==> config.mk <==
export PLATFORM = asap7
export DESIGN_NAME = matvec_x_loader
export DESIGN_NICKNAME = d
export VERILOG_FILES = /design/src/rtl/matvec_x_loader.sv
export SDC_FILE = /design/constraint.sdc
export NUM_CORES = 1
export LEC_CHECK = 0
export BUFFER_PORTS_ARGS = -buffer_cell BUFx4_ASAP7_75t_R
export CORE_AREA = 1.5 1.5 8.9 9.1
export CORNER = TC
export CTS_BUF_LIST = BUFx4_ASAP7_75t_R
export DETAILED_ROUTE_END_ITERATION = 12
export DIE_AREA = 0 0 10.4 10.6
export PLACE_DENSITY_LB_ADDON = 0.2
export SLEW_MARGIN = 40
export SYNTH_ARGS = -nofsm -noshare
export SYNTH_HDL_FRONTEND = slang
export SYNTH_SLANG_ARGS = --single-unit
==> constraint.sdc <==
# times in ps, capacitances in fF
create_clock -name clk -period 565 [get_ports clk]
set_clock_uncertainty 20 [all_clocks]
set_input_delay 0 -clock clk [delete_from_list [all_inputs] [get_ports clk]]
set_output_delay 0 -clock clk [all_outputs]
set_load 0.5 [all_outputs]
==> src/rtl/matvec_x_loader.sv <==
// Stream-to-vector packer feeding matvec_mul: collects C elements per vector,
// issues them as one parallel x word and replays the issue strobe as y_valid.
module matvec_x_loader #(
  parameter int C   = 5,
  parameter int W_X = 3
) (
  input  logic                    clk,
  input  logic                    rst,
  input  logic [W_X-1:0]          s_data,
  input  logic                    s_valid,
  input  logic                    s_last,
  output logic                    s_ready,
  output logic                    cen,
  output logic [C-1:0][W_X-1:0]   x,
  output logic                    x_valid,
  output logic                    y_valid,
  output logic                    err_len
);

  localparam int LATENCY = $clog2(C) + 1;
  localparam int CW      = $clog2(C);
  localparam logic [CW-1:0] CNT_LAST = CW'(C - 1);

  // Stream handshake: an element moves only on a cycle where s_valid and
  // s_ready are both high; s_ready depends on state only, never on s_valid.
  typedef enum logic [0:0] {
    FILL  = 1'b0,
    ISSUE = 1'b1
  } state_t;

  state_t                  state_q, state_d;
  logic [CW-1:0]           cnt_q, cnt_d;
  logic [C-1:0][W_X-1:0]   buf_q, buf_d;
  logic [C-1:0][W_X-1:0]   x_q, x_d;
  logic                    x_valid_q, x_valid_d;
  logic                    err_q, err_d;
  logic [LATENCY-1:0]      dly_q;
  logic                    xfer;

  assign xfer = s_valid && (state_q == FILL);

  always_comb begin
    state_d   = state_q;
    cnt_d     = cnt_q;
    buf_d     = buf_q;
    x_d       = x_q;
    x_valid_d = 1'b0;
    err_d     = 1'b0;
    case (state_q)
      FILL: begin
        if (xfer) begin
          buf_d[cnt_q] = s_data;
          cnt_d        = cnt_q + 1'b1;
          // Either end condition closes the vector; any disagreement between
          // them is a length error. Unfilled slots are already zero.
          if ((cnt_q == CNT_LAST) || s_last) begin
            state_d = ISSUE;
            err_d   = !((cnt_q == CNT_LAST) && s_last);
          end
        end
      end
      ISSUE: begin
        x_d       = buf_q;
        x_valid_d = 1'b1;
        buf_d     = '0;
        cnt_d     = '0;
        state_d   = FILL;
      end
      default: begin
        state_d = FILL;
      end
    endcase
  end

  always_ff @(posedge clk) begin
    if (rst) begin
      state_q   <= FILL;
      cnt_q     <= '0;
      buf_q     <= '0;
      x_q       <= '0;
      x_valid_q <= 1'b0;
      err_q     <= 1'b0;
      dly_q     <= '0;
    end else begin
      state_q   <= state_d;
      cnt_q     <= cnt_d;
      buf_q     <= buf_d;
      x_q       <= x_d;
      x_valid_q <= x_valid_d;
      err_q     <= err_d;
      // Mirrors the multiplier pipeline so y_valid lines up with its y.
      dly_q     <= {dly_q[LATENCY-2:0], x_valid_q};
    end
  end

  assign s_ready = (state_q == FILL);
  assign cen     = 1'b1;
  assign x       = x_q;
  assign x_valid = x_valid_q;
  assign err_len = err_q;
  assign y_valid = dly_q[LATENCY-1];

endmodule

==> results by group, run 1 <==
GRT
  • Grt ovf: 0
  • Number of global-route vias before repair: 1519
  • Largest net degree at the start of global routing: 35
  • First-pass GRT wire length: 682 um
  • GRT Total Usage: 4.695%

Setup path
  • Crit end category: register
  • Crit path DAT: 295 ps
  • CP startpoint kind: register
  • CP Data Required Time: 590 ps
  • Crit path from: cnt_q[0]
  • R2R Path Start: cnt_q[0]
  • Critical path class: register to register
  • Critical-path maximum fanout: 16

Synthesis
  • Top-count cell post-synth: DFFHQNx1
  • Synth Register Bits: 40
  • Seq/Total Area, Yosys: 44.77%
  • Ranking of synthesized cells by area: DFFHQNx1, OA211x2, OA31x2
  • Post-synth top flop: DFFHQNx1
  • Synth warn: 1
  • Fraction of registers with async set/reset: 0%
  • Synth cell count leaders: DFFHQNx1, INVx1, NAND2x1, OA211x2, OA21x2
  • Syn nets: 200
  • Synth cell types: 27
  • Post-synth top area share: 44.77%
  • Cell area after synthesis: 26.05 um^2
  • Avg Cell Area, Syn: 0.1350 um^2
  • Post-synth top area cell: DFFHQNx1
  • Cells after synthesis: 193

Die
  • Full die area: 110.2 um^2
  • Core ar.: 53.54 um^2
  • Die Y-Extent: 10.60 um
  • Die width: 10.40 um
  • IO Pins: 27
  • # rows: 27
  • Initial Util: 48.66%

Hold path
  • Worst Hold Launch: s_data[0]
  • Hold/Removal Path Class: input port to register

Detailed routing
  • Vias after detailed routing: 1626
  • Antenna viol nets, final: 0
  • Final WL: 402 um
  • Post-route DRC: 0
  • DR pass1 iterations: 2
  • Drt initial violations: 67
  • WL/cell: 1.420 um
  • Vias/cell: 5.746

Final layout
  • # fillers: 273
  • Net count of the finished layout: 235
  • Syn-to-layout area delta: 18.08%
  • Post-route cell area: 30.76 um^2
  • N_diodes: 0
  • Share of layout cells above drive strength 1: 45.85%

Power and ir drop
  • Cell area power density: 5150 nW/um^2
  • Peak VDD IR: 1.387 mV
  • Leak: 28.23 nW
  • Total power: 0.0001584 W

Timing
  • Final setup viols: 0
  • Final hold vios: 0
  • Count of pins over their slew limit: 0
  • Hold WS: 8.879 ps
  • Tcrit/Tclk final: 47.69%
  • Rel. slew slack: 53.33%
  • RSZ-0062 raised after global routing: false
  • Worst slew pin tran: 149.3 ps
  • Peak Freq: 3711 MHz
  • Sum Neg Setup Slack: 0 ps
  • Final worst slack: 295.5 ps
  • Crit path time final: 269.5 ps

Clocking
  • Clk buf depth: 2
  • Clock Tree Root: BUFx4
  • Clock transition at path regs: 25 ps
  • TritonCTS Buffers: 5
  • # H-tree levels: 2
  • Clock sink count: 40
  • Worst skew pair latency: 56 ps
  • TritonCTS clock tree: built

Place
  • Placement-stage cell area: 28.80 um^2
  • Post-DP HPWL: 290.8 um
  • # port buffers: 25
  • Post-Place Worst Slack: 299.8 ps
  • RePlAce Congestion: 0.4787

Run status
  • Outcome: completed

Job
  • Max_cap viols: 0
critical path, cell delays in order (launching register included):
cell and delay (ps):
DFFHQNx1 107, NAND2x1 66, OA31x2 42, OA21x2 21
cell families (layout without fill, tap and decap cells):
logic type | count (synthesis) | count (layout) | share of synthesized area [%]
AOI/OAI and AO/OA | 49 | 49 | 24.29
buffers and inverters | 53 | 89 | 12.14
and+or+nand+nor | 50 | 50 | 18.63
DFF | 40 | 40 | 44.77
other | 1 | 1 | 0.1679
area by class of cell:
class	count	area, um^2	area share [%]
Tap cell	54	1.575	5.118
Clock inverter	3	0.2187	0.7109
Multi-Input combinational cell	99	11.18	36.35
Clock buffer	5	0.5103	1.659
Tie cell	1	0.04374	0.1422
Inverter	39	1.764	5.735
Timing Repair Buffer	42	3.791	12.32
Sequential cell	40	11.68	37.96
per-layer routing:
metal  vias up  global-route usage (%)  wire length (um)
M4          17                   1.947                25
M6           0                       0                 0
M5           0                   1.292                10
M1         701                       -                 -
M2         848                   10.02               169
M3          60                   9.496               196
M7           -                       0                 0
report_power, final:
part / total, W / switching (W) / leakage (nW) / internal (W)
sequential: 0.0000915 / 0.00000420 / 8.90 / 0.0000873
clock: 0.0000470 / 0.0000288 / 0.827 / 0.0000182
combinational: 0.0000199 / 0.00000884 / 18.5 / 0.0000110
final timing paths:
check | to | slack (ps) | cells past startpoint
worst max-delay path | buf_q[14] | 296 | 3
worst min-delay path | buf_q[9] | 9 | 5
worst max register to register | buf_q[14] | 296 | 3
worst min register to register | dly_q[2] | 30 | 1
stage by stage:
stage / util [%] / instances
global placement: 53.76 / 258
global route: 57.46 / 283
CTS: 57.46 / 283
detailed placement: 53.79 / 258
finish: 57.46 / 283
floorplan: - / 193
what timing repair did:
item	CTS	global route
hold endpoints to repair	40	0
hold buffers	17	0
setup buffers	0	0
resized for setup	0	0
state kept, by name, summed over array words and instances, names as in the netlist:
name     flops
buf_q       15
x           15
dly_q        4
cnt_q        3
err_len      1
state_q      1
x_valid      1
placed cells by master (no fill, tap or decap):
| cell type | count |
|---|---|
| BUFx4 | 30 |
| TIEHIx1 | 1 |
| INVx1 | 37 |
| AND4x1 | 6 |
| DFFHQNx2 | 1 |
| OA31x2 | 9 |
| INVx4 | 1 |
| NOR2x2 | 1 |
| OAI21x1 | 1 |
| DFFHQNx1 | 39 |
| OR4x1 | 1 |
| OA211x2 | 17 |
| AND4x2 | 2 |
| AND5x1 | 3 |
| AND2x4 | 2 |
| OA21x2 | 17 |
| NAND2x2 | 1 |
| AND2x2 | 3 |
| NOR2x1 | 8 |
| NAND2x1 | 17 |
| AO21x1 | 2 |
| AND3x1 | 6 |
| INVx2 | 1 |
| AOI21x1 | 3 |
| INVx3 | 3 |
| BUFx2 | 17 |
(Power assumes the default switching activity.)
==> run 2, diff against run 1 <==
Clock period 565 ps to 240 ps, I/O delays scaled along.
==> run 2 against run 1 <==
Core utilization grew 0.90 points. Setup slack lost 270 ps. Die area is the same. Critical endpoint is now buf_q[10]. Global-route usage grew 0.085 points.
==> results by group, run 2 (synthesis results as in run 1) <==
Detailed routing
  • Final WL: 408 um (was 402 um)
  • DR pass1 iterations: 4 (was 2)
  • Drt initial violations: 45 (was 67)
  • WL/cell: 1.412 um (was 1.420 um)
  • Vias after detailed routing: 1612 (was 1626)
  • Vias/cell: 5.578 (was 5.746)
  • Antenna viol nets, final: 0 (unchanged)
  • Post-route DRC: 0 (unchanged)

Setup path
  • Max stage delay on crit path: 70 ps (was 107 ps)
  • Critical path class: register to register (unchanged)
  • Critical-path maximum fanout: 8 (was 16)
  • Crit end category: register (unchanged)
  • CP Data Required Time: 264 ps (was 590 ps)
  • Critical Path Slowest Stage Cell: DFFHQNx1 (unchanged)
  • CP Cell Sequence: BUFx3, NOR2x2, AND3x1, OA21x2 (was NAND2x1, OA31x2, OA21x2)
  • Crit path DAT: 242 ps (was 295 ps)
  • CP startpoint kind: register (unchanged)

Clocking
  • Clk buf depth: 2 (unchanged)
  • TritonCTS clock tree: built (unchanged)
  • Postcts setup bufs: 0 (unchanged)
  • Clock sink count: 40 (unchanged)
  • # H-tree levels: 2 (unchanged)
  • Clock transition at path regs: 23 ps (was 25 ps)
  • Clock Tree Root: BUFx4 (unchanged)
  • TritonCTS Buffers: 5 (unchanged)
  • Worst skew pair latency: 55 ps (was 56 ps)

Timing
  • Peak Freq: 4586 MHz (was 3711 MHz)
  • Worst slew pin tran: 72.84 ps (was 149.3 ps)
  • Count of pins over their slew limit: 0 (unchanged)
  • Tcrit/Tclk final: 90.86% (was 47.69%)
  • Rel. slew slack: 77.24% (was 53.33%)
  • Final hold vios: 0 (unchanged)
  • Final setup viols: 0 (unchanged)
  • RSZ-0062 raised after global routing: false (unchanged)
  • Crit path time final: 218.1 ps (was 269.5 ps)
  • Sum Neg Setup Slack: 0 ps (unchanged)

Die
  • Initial Util: 48.66% (unchanged)
  • IO Pins: 27 (unchanged)
  • Full die area: 110.2 um^2 (unchanged)
  • Core ar.: 53.54 um^2 (unchanged)
  • Die width: 10.40 um (unchanged)
  • # rows: 27 (unchanged)
  • Die Y-Extent: 10.60 um (unchanged)

GRT
  • Largest net degree at the start of global routing: 25 (was 35)
  • GRT Total Usage: 4.780% (was 4.695%)
  • Grt ovf: 0 (unchanged)
  • First-pass GRT wire length: 696 um (was 682 um)
  • Number of global-route vias before repair: 1524 (was 1519)

Final layout
  • Net count of the finished layout: 241 (was 235)
  • Share of layout cells above drive strength 1: 46.81% (was 45.85%)
  • Commonest non-fill, non-tap cell in the layout: DFFHQNx1 (unchanged)
  • Syn-to-layout area delta: 19.92% (was 18.08%)
  • Most frequent cells in the layout: DFFHQNx1, INVx1, BUFx4 (unchanged)
  • N_diodes: 0 (unchanged)
  • Cell Count, Final, Fillers Out: 289 (was 283)

Power and ir drop
  • Peak VDD IR: 3.306 mV (was 1.387 mV)
  • Cell area power density: 11830 nW/um^2 (was 5150 nW/um^2)
  • Sw Ratio: 25.79% (was 26.40%)
  • Combinational Power Share: 14.6% (was 12.6%)
  • P_sw: 0.00009530 W (was 0.00004182 W)
  • Leak: 29.18 nW (was 28.23 nW)
  • Power Internal: 0.0002743 W (was 0.0001166 W)
  • Clock Power Share: 28.4% (was 29.7%)
  • Reg power frac: 57.0% (was 57.7%)

Place
  • # port buffers: 25 (unchanged)
  • RePlAce Congestion: 0.4878 (was 0.4787)
  • Post-DP HPWL: 305.4 um (was 290.8 um)
  • Cell count after placement: 265 (was 258)

Run status
  • Outcome: completed (unchanged)

Hold path
  • Hold/Removal Path Class: input port to register (unchanged)

Job
  • Max_cap viols: 0 (unchanged)
[run 2: cell types whose count changed in the layout (fill, tap and decap cells not counted)]
cell	previous run	this run
DFFHQNx2	1	0
DFFHQNx1	39	40
INVx3	3	0
BUFx2	17	16
INVx2	1	4
BUFx3	0	7
[run 2: area by class of cell]
cell class / count / area, um^2
clock buffer: 5 / 0.5103
clock inverter: 3 / 0.1750
fill: 292 / 22.29
inverter: 39 / 1.764
multi-input combinational: 99 / 11.18
sequential: 40 / 11.66
tap: 54 / 1.575
tie: 1 / 0.04374
timing repair buffer: 48 / 4.330
[run 2: worst max-delay path: cells and delay by family (launching register included)]
family / cells / cell delay, ps
flops: 1 / 70
simple gates: 2 / 57
buf+inv: 1 / 37
compound gates: 1 / 22
[run 2: path summary, 6_finish.rpt]
kind / startpoint / end / slack, ps / cells after the start
worst max register to register: cnt_q[0] / buf_q[10] / 22 / 4
worst max-delay path: cnt_q[0] / buf_q[10] / 22 / 4
worst min register to register: dly_q[2] / dly_q[3] / 29 / 1
worst min-delay path: s_valid / buf_q[13] / 2 / 4
[run 2: timing repair]
item,CTS,global route
hold buffers,16,0
endpoints found under the hold margin,40,0
gates resized for setup,0,0
[run 2: power by group through the flow]
stage	registers, W	clock network, W	logic, W
3_3_place_gp	0.000219	0	0.0000492
3_5_place_dp	0.000219	0	0.0000498
2_1_floorplan	0.000218	0	0.0000393
5_1_grt	0.000211	0.000112	0.0000567
4_1_cts	0.000211	0.000106	0.0000541
6_report	0.000211	0.000105	0.0000538
[run 2: per-layer routing]
| metal | part of all wire (%) | track usage, % | vias to the layer above | wire length [um] |
|---|---|---|---|---|
| M1 | - | - | 713 | - |
| M2 | 43 | 10.62 | 828 | 177 |
| M3 | 48 | 9.327 | 53 | 194 |
| M4 | 5.1 | 1.659 | 18 | 21 |
| M5 | 3.7 | 1.634 | 0 | 15 |
| M6 | 0 | 0 | 0 | 0 |
| M7 | 0 | 0 | - | 0 |
[run 2: through the flow]
step,worst slack [ps],instance area (um^2),total power (W),hold slack (ps),util [%]
after floorplan,28.11,26.05,0.0002572,-0.2679,-
after global placement,24.35,29.39,0.0002682,6.335,54.90
after detailed placement,19.56,29.39,0.0002690,7.186,54.90
after CTS,21.62,31.24,0.0003711,0.8082,58.36
after global routing,14.77,31.24,0.0003795,1.328,58.36
final,21.94,31.24,0.0003696,2.218,58.36
==> run 3, diff against run 2 <==
Settings changed: CORE_AREA 1.5 1.5 8.9 9.1 to 1 1 9.8 10, DIE_AREA 0 0 10.4 10.6 to 0 0 10.8 11.
==> run 3 against run 2 <==
Routed wire length decreased by 1.7%. Cell count increased by 4.5%. Highest routed layer unchanged. Critical path type unchanged. Largest cell class unchanged. Core utilization down 18 points. Combinational power up 0.9%.
==> results by group, run 3 (synthesis results as in run 1) <==
Clocking
  • Resize count post-CTS: 0 (unchanged)
  • TritonCTS clock tree: built (unchanged)
  • Worst skew pair latency: 57 ps (was 55 ps)
  • Clock transition at path regs: 25 ps (was 23 ps)
  • Clk buf depth: 2 (unchanged)
  • TritonCTS Buffers: 5 (unchanged)
  • Clock sink count: 40 (unchanged)
  • # H-tree levels: 2 (unchanged)
  • Clock Tree Root: BUFx4 (unchanged)

Die
  • Die width: 10.80 um (was 10.40 um)
  • Initial Util: 33.43% (was 48.66%)
  • IO Pins: 27 (unchanged)
  • Die Y-Extent: 11 um (was 10.60 um)
  • Core ar.: 77.94 um^2 (was 53.54 um^2)
  • Full die area: 118.8 um^2 (was 110.2 um^2)
  • # rows: 33 (was 27)

Timing
  • Final setup viols: 0 (unchanged)
  • RSZ-0062 raised after global routing: false (unchanged)
  • Tcrit/Tclk final: 89.50% (was 90.86%)
  • Sum Neg Setup Slack: 0 ps (unchanged)
  • Final hold vios: 0 (unchanged)
  • Peak Freq: 4656 MHz (was 4586 MHz)
  • Worst slew pin tran: 60.20 ps (was 72.84 ps)
  • Crit path time final: 214.8 ps (was 218.1 ps)
  • Count of pins over their slew limit: 0 (unchanged)
  • Rel. slew slack: 81.19% (was 77.24%)

Hold path
  • Worst Hold Launch: s_data[1] (was s_valid)
  • Worst hold endpoint: buf_q[10] (was buf_q[13])
  • Hold/Removal Path Class: input port to register (unchanged)
  • Hold depth: 5 (was 4)

Final layout
  • N_diodes: 0 (unchanged)
  • Final core utilization: 40.76% (was 58.36%)
  • Most frequent cells in the layout: DFFHQNx1, INVx1, BUFx4 (unchanged)
  • Syn-to-layout area delta: 21.94% (was 19.92%)
  • Share of layout cells above drive strength 1: 47.03% (was 46.81%)
  • Commonest non-fill, non-tap cell in the layout: DFFHQNx1 (unchanged)
  • Net count of the finished layout: 242 (was 241)

Setup path
  • Crit path DAT: 241 ps (was 242 ps)
  • CP Data Required Time: 267 ps (was 264 ps)
  • Reg2Reg Depth: 4 (unchanged)
  • R2R Path Start: cnt_q[1] (was cnt_q[0])
  • R2r setup slk: 25 ps (was 22 ps)
  • Crit end category: register (unchanged)
  • Critical path class: register to register (unchanged)
  • Reg2reg end: buf_q[10] (unchanged)
  • Critical-path maximum fanout: 8 (unchanged)
  • CP startpoint kind: register (unchanged)

GRT
  • Largest net degree at the start of global routing: 28 (was 25)
  • Number of global-route vias before repair: 1577 (was 1524)
  • GRT Total Usage: 4.492% (was 4.780%)
  • Grt ovf: 0 (unchanged)
  • First-pass GRT wire length: 681 um (was 696 um)

Detailed routing
  • DR pass1 iterations: 3 (was 4)
  • DR WL M4: 34 um (was 21 um)
  • M2 wire length: 176 um (was 177 um)
  • DR WL M3: 174 um (was 194 um)
  • Post-route DRC: 0 (unchanged)
  • Vias/cell: 5.381 (was 5.578)
  • WL/cell: 1.328 um (was 1.412 um)
  • Final WL: 401 um (was 408 um)
  • Highest metal used: M5 (unchanged)
  • Vias after detailed routing: 1625 (was 1612)
  • Antenna viol nets, final: 0 (unchanged)
  • Drt initial violations: 43 (was 45)

Job
  • Max_cap viols: 0 (unchanged)

Power and ir drop
  • Peak VDD IR: 2.536 mV (was 3.306 mV)
  • Cell area power density: 11810 nW/um^2 (was 11830 nW/um^2)
  • Leak: 29.50 nW (was 29.18 nW)

Run status
  • Outcome: completed (unchanged)

Place
  • # port buffers: 25 (unchanged)
  • Post-DP HPWL: 288.9 um (was 305.4 um)
  • RePlAce Congestion: 0.4923 (was 0.4878)
## run 3: cell types whose count changed in the layout (fill, tap and decap cells not counted)
cell / previous run / this run
INVx2: 4 / 3
BUFx2: 16 / 17
INVx5: 0 / 1
BUFx3: 7 / 6
BUFx6f: 0 / 1
## run 3: worst max path at each step
stage / cells after the start / from / slack (ps) / endpoint
after floorplan: 3 / cnt_q[1] / 28 / buf_q[12]
after global placement: 4 / cnt_q[1] / 25 / buf_q[9]
after detailed placement: 4 / cnt_q[1] / 24 / buf_q[10]
after CTS: 4 / cnt_q[1] / 24 / buf_q[10]
after global routing: 4 / cnt_q[1] / 17 / buf_q[9]
final: 4 / cnt_q[1] / 25 / buf_q[10]
## run 3: final cells by class
cell class / count / area, um^2
Clock inverter: 3 / 0.2187
Tap cell: 66 / 1.925
Fill cell: 393 / 46.17
Sequential cell: 40 / 11.66
Tie cell: 1 / 0.04374
Timing Repair Buffer: 49 / 4.461
Clock buffer: 5 / 0.5103
Multi-Input combinational cell: 99 / 11.18
Inverter: 39 / 1.764
## run 3: worst max-delay path, stage by stage, from the launching register on
cell and delay (ps):
DFFHQNx1 69, BUFx3 36, NOR2x2 26, AND3x1 30, OA21x2 21
## run 3: repair_timing
item,in CTS,in global routing
setup endpoints to repair,0,0
endpoints found under the hold margin,40,0
hold buffers,17,0
setup buffers,0,0
## run 3: metrics by stage
| stage | cells | setup WS [ps] | hold WS, ps | instance area (um^2) | total power, W |
|---|---|---|---|---|---|
| 3_5_place_dp | 277 | 24.48 | 6.902 | 29.80 | 0.0002693 |
| 2_1_floorplan | 193 | 28.11 | -0.2679 | 26.05 | 0.0002572 |
| 5_1_grt | 302 | 17.40 | 7.340 | 31.77 | 0.0003878 |
| 6_report | 302 | 25.21 | 7.488 | 31.77 | 0.0003752 |
| 4_1_cts | 302 | 24.40 | 7.467 | 31.77 | 0.0003784 |
| 3_3_place_gp | 277 | 24.57 | 7.092 | 29.80 | 0.0002693 |
## run 3: power breakdown
part	switching, W	internal [W]	leakage (nW)
Clock	0.0000681	0.0000426	0.827
Combinational	0.0000261	0.0000281	19.8
Sequential	0.00000487	0.000205	8.85
## run 3: routing by layer
metal,vias to the layer above,track usage (%)
M6,0,0
M3,59,7.967
M2,834,10.07
M7,-,0
M1,715,-
M4,17,2.347
M5,0,1.854
